$ cat src/rtl/data_mem_store_buffer.sv
// Data memory with a 4-entry store buffer: stores are queued and drained into a
// 64-word RAM whenever the port is free; loads forward from the youngest match.
module data_mem_store_buffer (
  input  logic        clk,
  input  logic        reset,
  input  logic [31:0] ALUout,
  input  logic [31:0] writedata,
  input  logic        MemWrite,
  input  logic        MemRead,
  output logic [31:0] readdata,
  output logic        stall,
  output logic [2:0]  buf_count
);

  localparam int unsigned DW        = 32;
  localparam int unsigned IW        = 6;
  localparam int unsigned DEPTH     = 4;
  localparam int unsigned PW        = 2;
  localparam int unsigned CW        = 3;
  localparam int unsigned RAM_WORDS = 64;

  typedef struct packed {
    logic [IW-1:0] idx;
    logic [DW-1:0] data;
  } sb_entry_t;

  sb_entry_t       r_buf [DEPTH];
  logic [DW-1:0]   r_ram [RAM_WORDS];
  logic [PW-1:0]   r_head;
  logic [PW-1:0]   r_tail;
  logic [CW-1:0]   r_count;
  logic [DW-1:0]   r_readdata;

  logic [IW-1:0]   w_idx;
  logic            w_full;
  logic            w_accept;
  logic            w_drain;
  logic            w_load;
  logic [CW-1:0]   w_count_nxt;
  sb_entry_t       w_ord [DEPTH];
  logic            w_fwd_hit;
  logic [DW-1:0]   w_fwd_data;
  logic [DW-1:0]   w_load_data;
  sb_entry_t       w_head_entry;
  logic            w_unused_addr_bits;

  assign w_idx              = ALUout[7:2];
  assign w_unused_addr_bits = ^{ALUout[31:8], ALUout[1:0]};

  // Full buffer stalls a store even if the head drains this same cycle.
  assign w_full   = (r_count == CW'(DEPTH));
  assign stall    = MemWrite & w_full;
  assign w_accept = MemWrite & ~w_full;
  assign w_drain  = (r_count != CW'(0)) & ~MemRead;
  assign w_load   = MemRead & ~MemWrite;

  assign w_head_entry = r_buf[r_head];

  always_comb begin
    w_count_nxt = r_count;
    case ({w_accept, w_drain})
      2'b10:   w_count_nxt = r_count + CW'(1);
      2'b01:   w_count_nxt = r_count - CW'(1);
      default: w_count_nxt = r_count;
    endcase
  end

  // Entries in age order: w_ord[0] is the oldest (head).
  always_comb begin
    for (int i = 0; i < DEPTH; i++) begin
      w_ord[i] = r_buf[r_head + PW'(i)];
    end
  end

  // Later (younger) matches overwrite earlier ones, so the youngest wins.
  always_comb begin
    w_fwd_hit  = 1'b0;
    w_fwd_data = '0;
    for (int i = 0; i < DEPTH; i++) begin
      if ((CW'(i) < r_count) && (w_ord[i].idx == w_idx)) begin
        w_fwd_hit  = 1'b1;
        w_fwd_data = w_ord[i].data;
      end
    end
  end

  assign w_load_data = w_fwd_hit ? w_fwd_data : r_ram[w_idx];

  always_ff @(posedge clk) begin
    if (reset) begin
      r_head     <= '0;
      r_tail     <= '0;
      r_count    <= '0;
      r_readdata <= '0;
    end else begin
      if (w_accept) begin
        r_tail <= r_tail + PW'(1);
      end
      if (w_drain) begin
        r_head <= r_head + PW'(1);
      end
      r_count <= w_count_nxt;
      if (w_load) begin
        r_readdata <= w_load_data;
      end
    end
  end

  // Buffer payload needs no reset; validity is carried by the pointers and count.
  always_ff @(posedge clk) begin
    if (!reset && w_accept) begin
      r_buf[r_tail].idx  <= w_idx;
      r_buf[r_tail].data <= writedata;
    end
  end

  // RAM contents survive reset.
  always_ff @(posedge clk) begin
    if (!reset && w_drain) begin
      r_ram[w_head_entry.idx] <= w_head_entry.data;
    end
  end

  assign readdata  = r_readdata;
  assign buf_count = r_count;

endmodule

$ cat config.mk
export PLATFORM = asap7
export DESIGN_NAME = data_mem_store_buffer
export DESIGN_NICKNAME = d
export VERILOG_FILES = /design/src/rtl/data_mem_store_buffer.sv
export SDC_FILE = /design/constraint.sdc
export NUM_CORES = 2
export LEC_CHECK = 0
export BUFFER_PORTS_ARGS = -buffer_cell BUFx2_ASAP7_75t_R
export CORE_MARGIN = 1.5
export CORE_UTILIZATION = 50
export CORNER = WC
export DETAILED_ROUTE_END_ITERATION = 16
export GPL_TIMING_DRIVEN = 0
export PLACE_DENSITY = 0.68
export SETUP_SLACK_MARGIN = 20.0
export SYNTH_ARGS = -nofsm -noshare
export SYNTH_HDL_FRONTEND = slang
export SYNTH_SLANG_ARGS = --single-unit
export TNS_END_PERCENT = 20
$ cat constraint.sdc
# times in ps, capacitances in fF
create_clock -name clk -period 1020 [get_ports clk]
set_clock_uncertainty 10 [all_clocks]
set_input_delay 204 -clock clk [delete_from_list [all_inputs] [get_ports clk]]
set_output_delay 204 -clock clk [all_outputs]
set_load 5 [all_outputs]
==> flow_summary.json <==
{
  "status": "finished with violations",
  "violations": "negative setup slack",
  "die-area_um2": 3510,
  "min_period_ps": 1035,
  "crit_path_frequent_cell": "BUFx3",
  "cts.sink_count": 2241,
  "firstDrtPassIters": 6,
  "portBuffers": 73,
  "wire_per_inst_um": 6.06,
  "cts_max_level": 4,
  "synth_comb_area_leader": "compound AO/OA/AOI/OAI gates",
  "synth_seq_cells": 2241,
  "m4_usage_pct": 23.2,
  "syn_to_final_growth_pct": 6.22,
  "dieWidth_um": 59.3,
  "min-delay-start": "writedata[29]",
  "critPathSlowestCell": "BUFx2",
  "synth_top_area_share_pct": 41.3,
  "cp-startpoint": "ALUout[3]",
  "p_leak_nw": 22800,
  "min_path_type": "in2reg",
  "hold_viol": 0,
  "dp_slack_ps": -127,
  "clk_pin_slew_ps": 24,
  "slowest_delay_ps": 139,
  "use_m3_pct": 44.5,
  "initial_utilization_pct": 50.1,
  "ir_worst_vdd_v": 0.00244,
  "yosysWarningCount": 1,
  "synth_fa_ha_area_share_pct": 0,
  "wl_m2_mm": 20.3,
  "grt_pass1_vias": 109000,
  "grt-busiest-layer": "M2",
  "synth_area_leaders": "DFFHQNx1 41%, OA21x2 13%, NAND2x1 13%",
  "gp_congestion": 0.807,
  "core_um2": 3160,
  "syn_area_um2": 1580,
  "dp_hpwl_mm": 57.1,
  "maxSlewViolCount": 0,
  "min_period_over_period_pct": 101,
  "yosysSeqAreaShare_pct": 41.3,
  "antenna_cells": 0,
  "synth-simple-area-share_pct": 19.0,
  "synth_top_area_cell": "DFFHQNx1",
  "reg2reg_from": "buf_count[1]$_SDFFE_PP0P_",
  "drt_iter0_drc": 4288,
  "synth_cell_type_count": 40,
  "cts-hold-fix-buffers": 0,
  "max-cap-violations": 0,
  "syn_area_per_cell_um2": 0.128,
  "rsz0062_at_grt": "no",
  "max_freq_mhz": 966,
  "timing.final.ws_setup_ps": -14.9,
  "synth_compound_area_share_pct": 31.4,
  "cts_buffer_depth": 4,
  "required_ps": 1167,
  "drt_wl_total_mm": 80.6,
  "design_area_um2": 1680,
  "crit_chain": "BUFx2 > BUFx3 > BUFx3 > BUFx2 > BUFx3 > BUFx2 > AOI211x1 > OR4x1 > AO33x2 > OA21x2 > OA211x2 > BUFx3",
  "viasPerCell": 10.6,
  "dr_wl_m3_mm": 32.1,
  "route.m4.wl_mm": 19.1,
  "drive_gt1_share_pct": 41.7,
  "track_usage_pct": 26.0,
  "crit_buf_inv": 7,
  "fill_cells": 15800,
  "synthTopCellsByCount": "2,302 x NAND2x1, 2,241 x DFFHQNx1, 2,082 x OA21x2",
  "cp-start-kind": "input port",
  "grtUsagem2_pct": 46.6,
  "ios": 104,
  "end_kind": "flip-flop",
  "syn_inst": 12400,
  "ant_nets": 0,
  "cp_max_fo": 10,
  "grt-ovfl-total": 0,
  "synth_nets": 12400,
  "drcViolationCount": 0,
  "die_y_um": 59.3,
  "post_dp_cell_area_um2": 1610,
  "synthArstFlopShare_pct": 0,
  "numPlacedInstances": 13100,
  "cts_root_buf": "BUFx16f",
  "vias": 141000,
  "setup_viol": 4,
  "synth_xor_area_share_pct": 0.226,
  "tritoncts": "built",
  "tightestPinTransition_ps": 273,
  "clk_latency_ps": 174,
  "cp.arrival_ps": 1182,
  "synth_ff_type": "DFFHQNx1",
  "numCtsBuffers": 134,
  "yosysMostFrequentCell": "NAND2x1",
  "path_delay_family": "buffers and inverters",
  "nets": 12600,
  "cellPowerDensity_nw_per_um2": 5230,
  "slew_headroom_pct": 14.7,
  "grt_max_degree": 26,
  "path_class": "in2reg",
  "grt_pass1_wl_mm": 99.9,
  "rows": 208,
  "fin_cells": 13300
}
==> report_power, final <==
part / internal (mW) / total (mW) / switching, mW
Sequential: 3.24 / 3.65 / 0.406
Clock: 1.23 / 2.04 / 0.801
Combinational: 1.43 / 3.11 / 1.66
Total: 5.91 / 8.80 / 2.87
==> repair_timing <==
item                       CTS  global route
setup buffers                0             0
setup endpoints to repair    0             1
resized for setup            0             1
==> state kept, by name, indices dropped and copies added (netlist names), named ones only <==
name       flops
r_tail         2
buf_count      3
r_head         2
readdata      32
r_buf        152
r_ram       2048
==> path summary, 6_finish.rpt <==
kind / slack [ps] / depth (start not counted) / to
setup / recovery: -15 / 12 / readdata[5]$_SDFFE_PP0P_
setup reg to reg: 38 / 12 / r_ram[5][9]$_DFFE_PP_
hold / removal: 61 / 2 / r_buf[3][29]$_DFFE_PP_
hold reg to reg: 68 / 1 / r_ram[1][18]$_DFFE_PP_
==> layout make-up <==
type	instances	area, um2	share of cell area, %
repair buffers	73	5.32	0.316
clock inverters	28	3.95	0.235
clock buffers	204	71.0	4.22
multi-input cells	8105	802	47.7
plain buffers	1289	96.6	5.74
flip-flops and latches	2241	653	38.8
inverters	724	31.7	1.89
well taps	626	18.3	1.08
==> routing by layer <==
| metal | vias up | part of all wire, % |
|---|---|---|
| M6 | 40 | 1.1 |
| M7 | - | 0.15 |
| M1 | 42400 | - |
| M4 | 3766 | 24 |
| M3 | 19100 | 40 |
| M5 | 684 | 10 |
| M2 | 75100 | 25 |
==> layout by cell type (no fill, tap or decap), types with 30 or more instances in the layout <==
cell      instances
OR4x1           181
AOI211x1        188
OR5x1            30
BUFx2          1259
OR3x1            53
OR2x2           217
BUFx24          132
AOI21x1          52
AND2x2          301
AO33x2           39
BUFx3           101
NOR2x1          215
OA21x2         2082
AND3x1           84
AO221x1          58
NAND2x1        2302
AO21x1         1209
DFFHQNx1       2241
INVx1           720
OA211x2         985
==> per-stage QoR <==
stage | total power [mW] | setup TNS [ps] | util, % | hold WS [ps]
detailed placement | 6.66 | -1679 | 50.9 | 68.0
finish | 8.80 | -33.6 | 53.2 | 60.9
global route | 8.82 | 0 | 53.2 | 53.3
CTS | 8.59 | 0 | 53.2 | 38.8
floorplan | 5.95 | 0 | - | 64.3
global placement | 6.62 | -1687 | 50.9 | 66.5
==> logic make-up after synthesis <==
logic type             Yosys count
AO/OA/AOI/OAI                 4686
flip-flops                    2241
XOR/XNOR                        22
buffers and inverters         2013
AND/OR/NAND/NOR               3397
Note: power is estimated with default switching activity, not from simulation.
